--- src/rtl/window_min_max_tracker.sv ---
// Windowed running min/max tracker with first-occurrence indices.
// Define SIGNED_COMPARE_EN for two's-complement compare (default unsigned).
module window_min_max_tracker #(
  parameter int DATA_WIDTH  = 32,
  parameter int WINDOW_LEN  = 16,
  parameter int COUNT_WIDTH = 5
) (
  input  logic                   Clock_In,
  input  logic                   Reset_In,
  input  logic                   Start_In,
  input  logic                   Data_Valid_In,
  input  logic [DATA_WIDTH-1:0]  Data_In,
  output logic                   Data_Ready_Out,
  output logic                   Busy_Out,
  output logic                   Done_Out,
  output logic [DATA_WIDTH-1:0]  Min_Out,
  output logic [DATA_WIDTH-1:0]  Max_Out,
  output logic [COUNT_WIDTH-1:0] Min_Index_Out,
  output logic [COUNT_WIDTH-1:0] Max_Index_Out
);

  typedef enum logic [1:0] {
    IDLE = 2'd0,
    RUN  = 2'd1,
    DONE = 2'd2
  } state_t;

  localparam logic [COUNT_WIDTH-1:0] LAST =
    COUNT_WIDTH'(WINDOW_LEN - 1);

  state_t state;
  state_t state_nxt;

  logic [COUNT_WIDTH-1:0] count;
  logic xfer;
  logic last;
  logic first;
  logic lt_min;
  logic gt_max;

  assign Data_Ready_Out = (state == RUN);
  assign Busy_Out       = (state != IDLE);
  assign Done_Out       = (state == DONE);

  assign xfer  = Data_Valid_In & Data_Ready_Out;
  assign last  = (count == LAST);
  assign first = (count == '0);

`ifdef SIGNED_COMPARE_EN
  assign lt_min = $signed(Data_In) < $signed(Min_Out);
  assign gt_max = $signed(Data_In) > $signed(Max_Out);
`else
  assign lt_min = Data_In < Min_Out;
  assign gt_max = Data_In > Max_Out;
`endif

  always_ff @(posedge Clock_In or posedge Reset_In) begin
    if (Reset_In) begin
      state <= IDLE;
    end else begin
      state <= state_nxt;
    end
  end

  always_comb begin
    state_nxt = state;
    unique case (state)
      IDLE: if (Start_In) state_nxt = RUN;
      RUN:  if (xfer && last) state_nxt = DONE;
      DONE: state_nxt = IDLE;
      default: state_nxt = IDLE;
    endcase
  end

  // Counter holds at terminal count so it can never wrap.
  always_ff @(posedge Clock_In or posedge Reset_In) begin
    if (Reset_In) begin
      count <= '0;
    end else if (state == IDLE && Start_In) begin
      count <= '0;
    end else if (xfer && !last) begin
      count <= count + COUNT_WIDTH'(1);
    end
  end

  always_ff @(posedge Clock_In or posedge Reset_In) begin
    if (Reset_In) begin
      Min_Out       <= '0;
      Max_Out       <= '0;
      Min_Index_Out <= '0;
      Max_Index_Out <= '0;
    end else if (xfer) begin
      if (first) begin
        Min_Out       <= Data_In;
        Max_Out       <= Data_In;
        Min_Index_Out <= '0;
        Max_Index_Out <= '0;
      end else begin
        if (lt_min) begin
          Min_Out       <= Data_In;
          Min_Index_Out <= count;
        end
        if (gt_max) begin
          Max_Out       <= Data_In;
          Max_Index_Out <= count;
        end
      end
    end
  end

endmodule

--- config.mk ---
export PLATFORM = ihp-sg13g2
export DESIGN_NAME = window_min_max_tracker
export DESIGN_NICKNAME = d
export VERILOG_FILES = /design/src/rtl/window_min_max_tracker.sv
export SDC_FILE = /design/constraint.sdc
export NUM_CORES = 1
export LEC_CHECK = 0
export BUFFER_PORTS_ARGS = -buffer_cell sg13g2_buf_2
export CAP_MARGIN = 20
export CORE_ASPECT_RATIO = 0.9
export CORE_UTILIZATION = 45
export CTS_BUF_LIST = sg13g2_buf_8 sg13g2_buf_16
export DETAILED_ROUTE_END_ITERATION = 8
export GPL_TIMING_DRIVEN = 0
export PLACE_DENSITY = 0.7
export SKIP_CTS_REPAIR_TIMING = 1
export SLEW_MARGIN = 5
export SYNTH_ARGS = -nofsm -noshare
export SYNTH_HDL_FRONTEND = slang
export SYNTH_SLANG_ARGS = --single-unit
--- constraint.sdc ---
create_clock -name Clock_In -period 4.85 [get_ports Clock_In]
set_input_delay 0 -clock Clock_In [delete_from_list [all_inputs] [get_ports Clock_In]]
set_output_delay 0 -clock Clock_In [all_outputs]
set_load 0.03 [all_outputs]
==> metrics, run 1 <==
prevailing post-synth register cell=dfrbpq_1; Final Max Tran Viols=0; Metal4 GRT Util=0%; Max-slew headroom=around 87%; TritonRoute pass-1 iters=4; Cell Rows=37; area leader, netlist=dfrbpq_1; Cell Pwr Density=308 mW/mm2; failing checks=max-fanout violations; worst hold slack=about 0.15 ns; final hold vios=0; H-tree Lvls=4; Overflow after GRT=0; CP Max Fanout=8; Vias=roughly 5000; Clock Path Buffers=2; core area=between 0.02 and 0.025 mm2; initial DRC count=roughly 340; Final min period=2.38 ns; layout cell share with drive strength beyond 1=roughly 19%; # diodes=0; Distinct cells, synth=33; DR DRC count=0; # clock sinks=81; final WL=22400 um; TritonCTS Buffers=17; Final ANT Viol Nets=0; Max VDD drop=0.00450 V; Syn Area/Cell=about 17 um2; Setup Skew=just under 0.02 ns; initial antenna violation count=0; kind of critical path=primary input to register; # setup viols final=0; root buf cell=buf_8; fin nets=~820; RSZ-0062 raised after global routing=false; DP Wirelength=between 15000 and 20000 um; TritonCTS clock tree=built; CP cell instances=dlygate4sd3_1 -> buf_8 -> buf_1 -> xnor2_1 -> nand4_1 -> nor3_1 -> nand3_1 -> nor2b_1 -> a21oi_1 -> o21ai_1 -> buf_8 -> buf_1 -> buf_8 -> buf_1 -> mux2_1; worst skew pair latency=0.31 ns; Leakage=roughly 700 nW; max-fanout violation count=1; die area=~0.034 mm2; Req. time, crit path=5.02 ns; most frequent cell after synthesis=dfrbpq_1; critical path capture point type=register; Seq/Total Area, Yosys=approximately two fifths; Metal2 GRT Util=21.6%; syn nets=around 640; vias in the first global route=just under 5000; worst-margin pin slew=0.319 ns; Chip Width=~190 um; fin crit share=roughly 49%; Tot GR Track Use=roughly 8.8%; largest net degree at the start of global routing=17; register bit total from synthesis=between 80 and 90; Via-to-Cell Ratio=around 6.3; Die Height=around 180 um; kind of start point of the critical path=primary input; critical path data arrival time=around 2.6 ns; Yosys top cell area share=39.0%; GP Congestion=between 0.4 and 0.5; WL per Instance=28.3 um; Mapped Cells=606; Synth top cells by count=81 x dfrbpq_1, 65 x nor2b_1, 55 x o21ai_1; Worst path slowest cell=dlygate4sd3_1; P&R area growth vs syn=23.7%; Initial Util=around 46%; CP delay by family, top=buffers and inverters; port bufs=84; global-route wire length before repair=34400 um; top-level port count=between 100 and 150; Metal3 Usage GRT=14.2%; WP buf/inv=7; Sum Neg Setup Slack=0 ns; Well Taps=0; Fill cells=between 1000 and 1500; most used routing layer=Metal2; maximum clock rate=~420 MHz; clk slew on worst S/H paths=~0.030 ns; HP Class=primary input to async pin; maxcap violations=0; Max stage delay on crit path=roughly 0.37 ns; Yosys warning total=1; Cell Area, Synth=about 0.01 mm2; top post-synthesis cells by area=dfrbpq_1 39%, buf_8 7.4%, mux2_1 7.3%; status=complete, but fails checks
placed cells by master (no fill, tap or decap):
master	synthesis	layout
nor3_2	1	1
buf_8	32	33
mux2_1	41	41
nor4_1	6	6
nand4_1	11	11
nand3b_1	3	3
mux2_2	1	1
buf_4	5	5
a22oi_1	7	7
nand2_1	43	43
and4_2	1	1
xnor2_1	21	21
nor4_2	3	3
a21oi_1	11	11
dfrbpq_1	81	81
or4_1	2	2
or2_1	2	2
buf_1	8	45
o21ai_1	55	55
buf_16	7	23
nand3_1	9	9
nand2b_1	39	39
a21o_1	5	5
a221oi_1	46	46
nor2b_1	65	65
nor2_1	28	28
inv_1	37	52
buf_2	1	85
nor3_1	7	7
or3_1	3	3
and2_1	8	8
a21oi_2	2	2
dlygate4sd3_1	0	34
xor2_1	15	15
state kept, by name, summed over array words and instances (netlist names):
register,count
Max_Out,32
Min_Out,32
Max_Index_Out,5
Min_Index_Out,5
count,5
state,2
logic make-up (layout without fill, tap and decap cells):
kind of cell              count (synthesis)  in the layout  synth area share [%]
muxes                                    42             42                  7.50
buffers and inverters                    90            277                  13.9
DFF                                      81             81                  39.0
and+or+nand+nor                         231            231                  20.4
AOI/OAI and AO/OA                       126            126                  14.1
xor gates and xnor gates                 36             36                  5.13
through the flow:
step           area, um2  cells  setup slack [ns]  total power, mW  utilization, %
6_report           12600    793              2.47             3.88            57.1
5_1_grt            12600    793              2.22             4.10            57.1
4_1_cts            12000    759              2.46             3.88            54.5
3_5_place_dp       11200    727              2.49             3.13            50.8
3_3_place_gp       10900    690              2.62             3.05            49.6
2_1_floorplan      10200    606              3.24             2.63               -
per-layer routing:
| layer | wire (um) | up-vias | share of wire (%) |
|---|---|---|---|
| Metal1 | - | 2529 | - |
| Metal2 | 11700 | 2353 | 52 |
| Metal3 | 10200 | 117 | 45 |
| Metal4 | 528 | 2 | 2.4 |
| Metal5 | 6 | - | 0.027 |
layout make-up:
class / instances / area, um2 / share of cell area, %
multi-input combinational: 435 / 4800 / 38.1
sequential: 81 / 3970 / 31.5
timing repair buffer: 155 / 1590 / 12.6
buffer: 53 / 1210 / 9.62
clock buffer: 17 / 749 / 5.95
inverter: 37 / 201 / 1.60
clock inverter: 15 / 81.6 / 0.648
final timing paths:
kind,from,endpoint,slack (ns),cells after the start
min reg2reg,Max_Index_Out[2],Max_Index_Out[2],0.32,1
max reg2reg,Max_Out[26],Max_Out[29],2.56,12
max,Data_In[26],Max_Out[29],2.47,15
min in group Clock_In,Data_In[4],Min_Out[4],0.28,4
min,Reset_In,state[1],0.15,3
max in group asynchronous,Reset_In,Max_Index_Out[3],3.77,6
report_power, final:
group	total [mW]	internal, mW	switching [mW]
Combinational	1.59	0.721	0.865
Sequential	1.56	1.34	0.215
Clock	0.737	0.503	0.234
worst reg2reg max path, stage by stage (launching register included):
cell and delay [ns]:
dfrbpq_1 0.23, xnor2_1 0.12, nand4_1 0.16, nor3_1 0.23, nand3_1 0.23, nor2b_1 0.10
a21oi_1 0.09, o21ai_1 0.07, buf_8 0.12, buf_1 0.23, buf_8 0.15, buf_1 0.21
mux2_1 0.21
Power figures use the tool's default switching activity.
==> inputs of run 2 (changes only) <==
--- a/config.mk
+++ b/config.mk
@@ -12,7 +12,7 @@
 export CTS_BUF_LIST = sg13g2_buf_8 sg13g2_buf_16
 export DETAILED_ROUTE_END_ITERATION = 8
 export GPL_TIMING_DRIVEN = 0
-export PLACE_DENSITY = 0.7
+export PLACE_DENSITY = 0.72
 export SKIP_CTS_REPAIR_TIMING = 1
 export SLEW_MARGIN = 5
 export SYNTH_ARGS = -nofsm -noshare
==> constraint.sdc (replaced) <==
create_clock -name Clock_In -period 1.9 [get_ports Clock_In]
set_input_delay 0 -clock Clock_In [delete_from_list [all_inputs] [get_ports Clock_In]]
set_output_delay 0 -clock Clock_In [all_outputs]
set_load 0.03 [all_outputs]
==> run 2 against run 1 <==
Effect of this change: the flow still finishes with violations (max-fanout violations); register-to-register slack got worse by 2.5 ns; setup slack got worse by 2.4 ns; final area increased by 3.2%; via count increased by 1.2%; critical path depth decreased by 6; clock-buffer cell count unchanged; wire length increased by 3.7%; combinational power increased to 2.7 times the previous value; global-route usage about the same; power increased to 2.6 times the previous value; first-iteration DRC count decreased by 6.0%; sequential cell count unchanged; highest routed layer is now Metal4.
==> metrics, run 2 (synthesis results as in run 1) <==
status=complete, but fails checks; failing checks=max-fanout violations; port bufs=84; final cell count without fillers=between 800 and 900; Chip Width=roughly 190 um; layout cell share with drive strength beyond 1=between 20% and 30%; Initial Util=46.1%; P&R area growth vs syn=27.7%; routed wl Metal3=between 10000 and 15000 um; Req. time, crit path=roughly 2.1 ns; initial antenna violation count=0; worst-margin pin slew=0.294 ns; Sum Neg Setup Slack=0 ns; GP Congestion=0.534; Vias=5062; number of instances in the placed design=~730; maxcap violations=0; wire length on Metal2=roughly 12000 um; Worst path slowest cell=dfrbpq_1; Cell Pwr Density=779 mW/mm2; WP buf/inv=2; Tot GR Track Use=about 8.8%; fin nets=834; largest net degree at the start of global routing=17; critical path data arrival time=about 2.0 ns; top-level port count=roughly 110; CP cell instances=xnor2_1 -> nand3_1 -> nor4_1 -> nand4_1 -> a21o_1 -> a21oi_2 -> buf_1 -> buf_1 -> o21ai_1; Tot Pwr=roughly 10 mW; global-route wire length before repair=about 34000 um; Cell Rows=37; clk slew on worst S/H paths=approximately 0.030 ns; die area=~0.034 mm2; Final Max Tran Viols=0; max-fanout violation count=1; TritonRoute pass-1 iters=4; Max stage delay on crit path=between 0.2 and 0.3 ns; initial DRC count=about 320; worst skew pair latency=approximately 0.30 ns; WL per Instance=approximately 29 um; H-tree Lvls=4; final hold vios=0; RSZ-0062 raised after global routing=true; post-layout instance area=approximately 0.013 mm2; most common cell after layout, fill and taps aside=buf_2; HP Class=primary input to register; critical path capture point type=register; cell mode on critical path=buf_1; TritonCTS Buffers=17; TritonCTS clock tree=built; CP Max Fanout=8; leading registers by flop count=Max_Out x32, Min_Out x32; Via-to-Cell Ratio=around 6.2; maximum clock rate=~540 MHz; worst hold slack=just under 0.05 ns; CP delay by family, top=simple AND/OR/NAND/NOR gates; Max VDD drop=approximately 0.010 V; fin crit share=98.1%; Overflow after GRT=0; Clock Path Buffers=2; core area=0.0221 mm2; Well Taps=0; kind of start point of the critical path=register; vias in the first global route=around 4900; kind of critical path=register to register; Max-slew headroom=roughly nine tenths; root buf cell=buf_8; # setup viols final=0; Leakage=684 nW; DP Area=around 0.011 mm2; most frequent cells in the layout=90 x buf_2, 68 x dfrbpq_1, 64 x nor2b_1; Setup Skew=between 0.004 and 0.005 ns; Final ANT Viol Nets=0; final WL=23300 um; Die Height=178 um; # clock sinks=81; # diodes=0; DR DRC count=0; Final min period=1.86 ns; highest routed layer=Metal4; Metal4 wire len=812 um; DP Wirelength=about 18000 um
run 2: cell count changes in the layout (fill, tap and decap cells not counted), moves of 2 or more:
cell	delta
buf_8	+6
buf_1	+3
buf_4	+2
buf_2	+5
dfrbpq_1	-13
dfrbpq_2	+13
buf_16	+3
run 2: worst register-to-register path: stages (launching register included):
cell      delay, ns
dfrbpq_1       0.26
xnor2_1        0.14
nand3_1        0.11
nor4_1         0.19
nand4_1        0.20
a21o_1         0.19
a21oi_2        0.15
buf_1          0.16
buf_1          0.21
o21ai_1        0.12
run 2: area by class of cell:
type                    count  area, um2
inverters                  37        201
clock buffers              17        749
fillers                  1161       9080
clock inverters            15       81.6
flip-flops and latches     81       3990
multi-input cells         435       4830
plain buffers              52       1200
repair buffers            174       1960
run 2: power by group:
group,switching [mW],internal (mW)
combinational,2.26,1.99
clock,0.594,1.28
sequential,0.547,3.46
run 2: routing by layer:
metal | vias up | GRT usage, %
Metal1 | 2573 | -
Metal2 | 2343 | 21.0
Metal3 | 146 | 14.6
Metal4 | 0 | 0
Metal5 | - | 0
run 2: path summary, 6_finish.rpt:
path                                   from          endpoint  slack (ns)  depth (start not counted)
min                             Data_In[26]       Min_Out[26]        0.05                          4
max                             Min_Out[30]       Min_Out[20]        0.04                          9
max in group asynchronous          Reset_In          count[2]        1.03                          6
min reg2reg                Max_Index_Out[0]  Max_Index_Out[0]        0.32                          1
max reg2reg                     Min_Out[30]       Min_Out[20]        0.04                          9
min in group asynchronous          Reset_In       Min_Out[19]        0.13                          3
run 2: per-stage QoR:
stage	util (%)	worst slack [ns]
after floorplan	-	0.288
after global placement	49.6	-0.337
after CTS	54.6	-0.430
final	58.9	0.0353
after detailed placement	50.8	-0.429
after global routing	58.9	-0.0636
==> inputs of run 3 (changes only) <==
--- a/config.mk
+++ b/config.mk
@@ -12,7 +12,7 @@
 export CTS_BUF_LIST = sg13g2_buf_8 sg13g2_buf_16
 export DETAILED_ROUTE_END_ITERATION = 8
 export GPL_TIMING_DRIVEN = 0
-export PLACE_DENSITY = 0.72
+export PLACE_DENSITY = 0.7
 export SKIP_CTS_REPAIR_TIMING = 1
 export SLEW_MARGIN = 5
 export SYNTH_ARGS = -nofsm -noshare
==> constraint.sdc (replaced) <==
create_clock -name Clock_In -period 1.8 [get_ports Clock_In]
set_input_delay 0 -clock Clock_In [delete_from_list [all_inputs] [get_ports Clock_In]]
set_output_delay 0 -clock Clock_In [all_outputs]
set_load 0.03 [all_outputs]
==> run 3 against run 2 <==
Effect of this change: the run still ends with max-fanout violations unresolved; register-to-register slack got worse by 0.02 ns; sequential power increased by 5.5%; die area unchanged; power increased by 7.1%; final cell count increased by 1.1%; combinational power increased by 9.2%; clock power increased by 6%; clock-buffer cell count unchanged; wire length increased by 0.37%.
==> metrics, run 3 (synthesis results as in run 1) <==
global-route wire length before repair=between 30000 and 40000 um; wire length on Metal2=~12000 um; final WL=~23000 um; status=complete, but fails checks; worst skew pair latency=0.31 ns; Util after Layout=around three fifths; initial DRC count=around 350; # setup viols final=0; P&R area growth vs syn=29.9%; Worst path slowest cell=nor4_2; Vias=around 5100; RSZ-0062 raised after global routing=true; max-fanout violation count=1; Initial Util=between 40% and 50%; Net Sw Frac=about a third; core area=between 0.02 and 0.025 mm2; Final WS setup=0.0159 ns; critical path capture point type=register; Max stage delay on crit path=between 0.2 and 0.25 ns; clk slew on worst S/H paths=0.03 ns; Final min period=1.78 ns; DP Wirelength=around 17000 um; TritonCTS Buffers=17; worst-margin pin slew=0.346 ns; die area=between 0.03 and 0.04 mm2; Cell Rows=37; failing checks=max-fanout violations; TritonCTS clock tree=built; # clock sinks=81; clock group share of total power=between 10% and 20%; post-layout instance area=about 0.013 mm2; GP Congestion=around 0.49; most used routing layer=Metal2; maxcap violations=0; final cell count without fillers=approximately 800; DP Area=0.0112 mm2; critical path data arrival time=slightly below 2 ns; Final Max Tran Viols=0; Final ANT Viol Nets=0; number of instances in the placed design=727; TritonRoute pass-1 iters=5; # diodes=0; part of the power in registers=about two fifths; Chip Width=around 190 um; maximum clock rate=between 500 and 600 MHz; CP Max Fanout=8; vias in the first global route=about 5000; Overflow after GRT=0; Die Height=178 um; Sum Neg Setup Slack=0 ns; top-level port count=approximately 110; H-tree Lvls=4; Setup Skew=0.0195 ns; Metal3 Usage GRT=about 14%; Leakage=roughly 670 nW; most frequent cells in the layout=91 x buf_2, 65 x dfrbpq_1, 62 x nor2b_1; Metal4 GRT Util=0%; fin crit share=~99%; final hold vios=0; Max VDD drop=between 0.01 and 0.015 V; Tot GR Track Use=roughly 8.8%; port bufs=between 80 and 90; Metal4 wire len=between 800 and 900 um; Well Taps=0; Via-to-Cell Ratio=6.23; Metal2 GRT Util=a little over a fifth; CP cell instances=nor2b_1 -> a221oi_1 -> or3_1 -> nand3_1 -> nor4_2 -> and4_2 -> buf_4 -> buf_8 -> buf_4 -> a221oi_1 -> o21ai_1; kind of critical path=register to register; fin nets=between 800 and 900; Req. time, crit path=between 1.5 and 2 ns; Cell Pwr Density=roughly 800 mW/mm2; HP Class=primary input to register; P_sw=around 3.6 mW; leading registers by flop count=Max_Out x32, Min_Out x32; pre-CTS WS=-0.556 ns; internal power=7.23 mW; routed wl Metal3=10300 um; WL per Instance=28.5 um; DR DRC count=0; Clock Path Buffers=2; root buf cell=buf_8; largest net degree at the start of global routing=17; Fill cells=approximately 1200; kind of start point of the critical path=register; initial antenna violation count=0; most common cell after layout, fill and taps aside=buf_2; Max-slew headroom=between 80% and 90%; Comb pwr share=between 40% and 50%; layout cell share with drive strength beyond 1=roughly a quarter
run 3: changes by cell type in the layout (fill, tap and decap cells not counted), moves of 2 or more:
| cell | delta |
|---|---|
| dfrbpq_1 | -3 |
| buf_4 | +4 |
| buf_1 | +2 |
| buf_16 | +4 |
| nor2b_1 | -2 |
| buf_8 | -3 |
| nor2b_2 | +2 |
| dfrbpq_2 | +3 |
run 3: power groups by stage:
stage / Clock (mW) / Combinational [mW] / Sequential, mW
after floorplan: 0 / 2.30 / 4.79
after global placement: 0 / 4.04 / 4.19
after detailed placement: 0 / 4.23 / 4.21
after CTS: 2.01 / 4.25 / 4.20
after global routing: 2.10 / 5.00 / 4.32
final: 1.99 / 4.64 / 4.23
run 3: path summary, 6_finish.rpt:
kind | from | to | slack [ns] | cells after the start
max | Min_Out[18] | Min_Out[15] | 0.02 | 11
min | Data_In[19] | Min_Out[19] | 0.04 | 4
max reg2reg | Min_Out[18] | Min_Out[15] | 0.02 | 11
min reg2reg | Max_Index_Out[2] | Max_Index_Out[2] | 0.32 | 1
max in group asynchronous | Reset_In | Max_Index_Out[3] | 0.75 | 6
min in group asynchronous | Reset_In | state[1] | 0.15 | 3
run 3: routing by layer:
| layer | vias up | part of all wire (%) |
|---|---|---|
| Metal5 | - | 0.18 |
| Metal4 | 5 | 3.6 |
| Metal3 | 157 | 44 |
| Metal2 | 2364 | 52 |
| Metal1 | 2584 | - |
run 3: cell type report:
cell class                      instances  area [um2]  share of cell area (%)
Timing Repair Buffer                  182        2130                    16.1
Inverter                               37         201                    1.52
Buffer                                 53        1230                    9.32
Clock inverter                         15        81.6                   0.617
Multi-Input combinational cell        435        4840                    36.6
Sequential cell                        81        4000                    30.2
Clock buffer                           17         749                    5.66
run 3: metrics by stage:
step	total power, mW	hold slack, ns
after global routing	11.4	0.0429
after CTS	10.5	-0.151
final	10.9	0.0427
after detailed placement	8.44	0.183
after global placement	8.23	0.180
after floorplan	7.09	0.105
run 3: critical path: cells and delay by family (launching register included):
kind | cells | cell delay (ns)
and+or+nand+nor | 5 | 0.79
DFF | 1 | 0.21
buffers and inverters | 3 | 0.31
AOI/OAI and AO/OA | 3 | 0.33
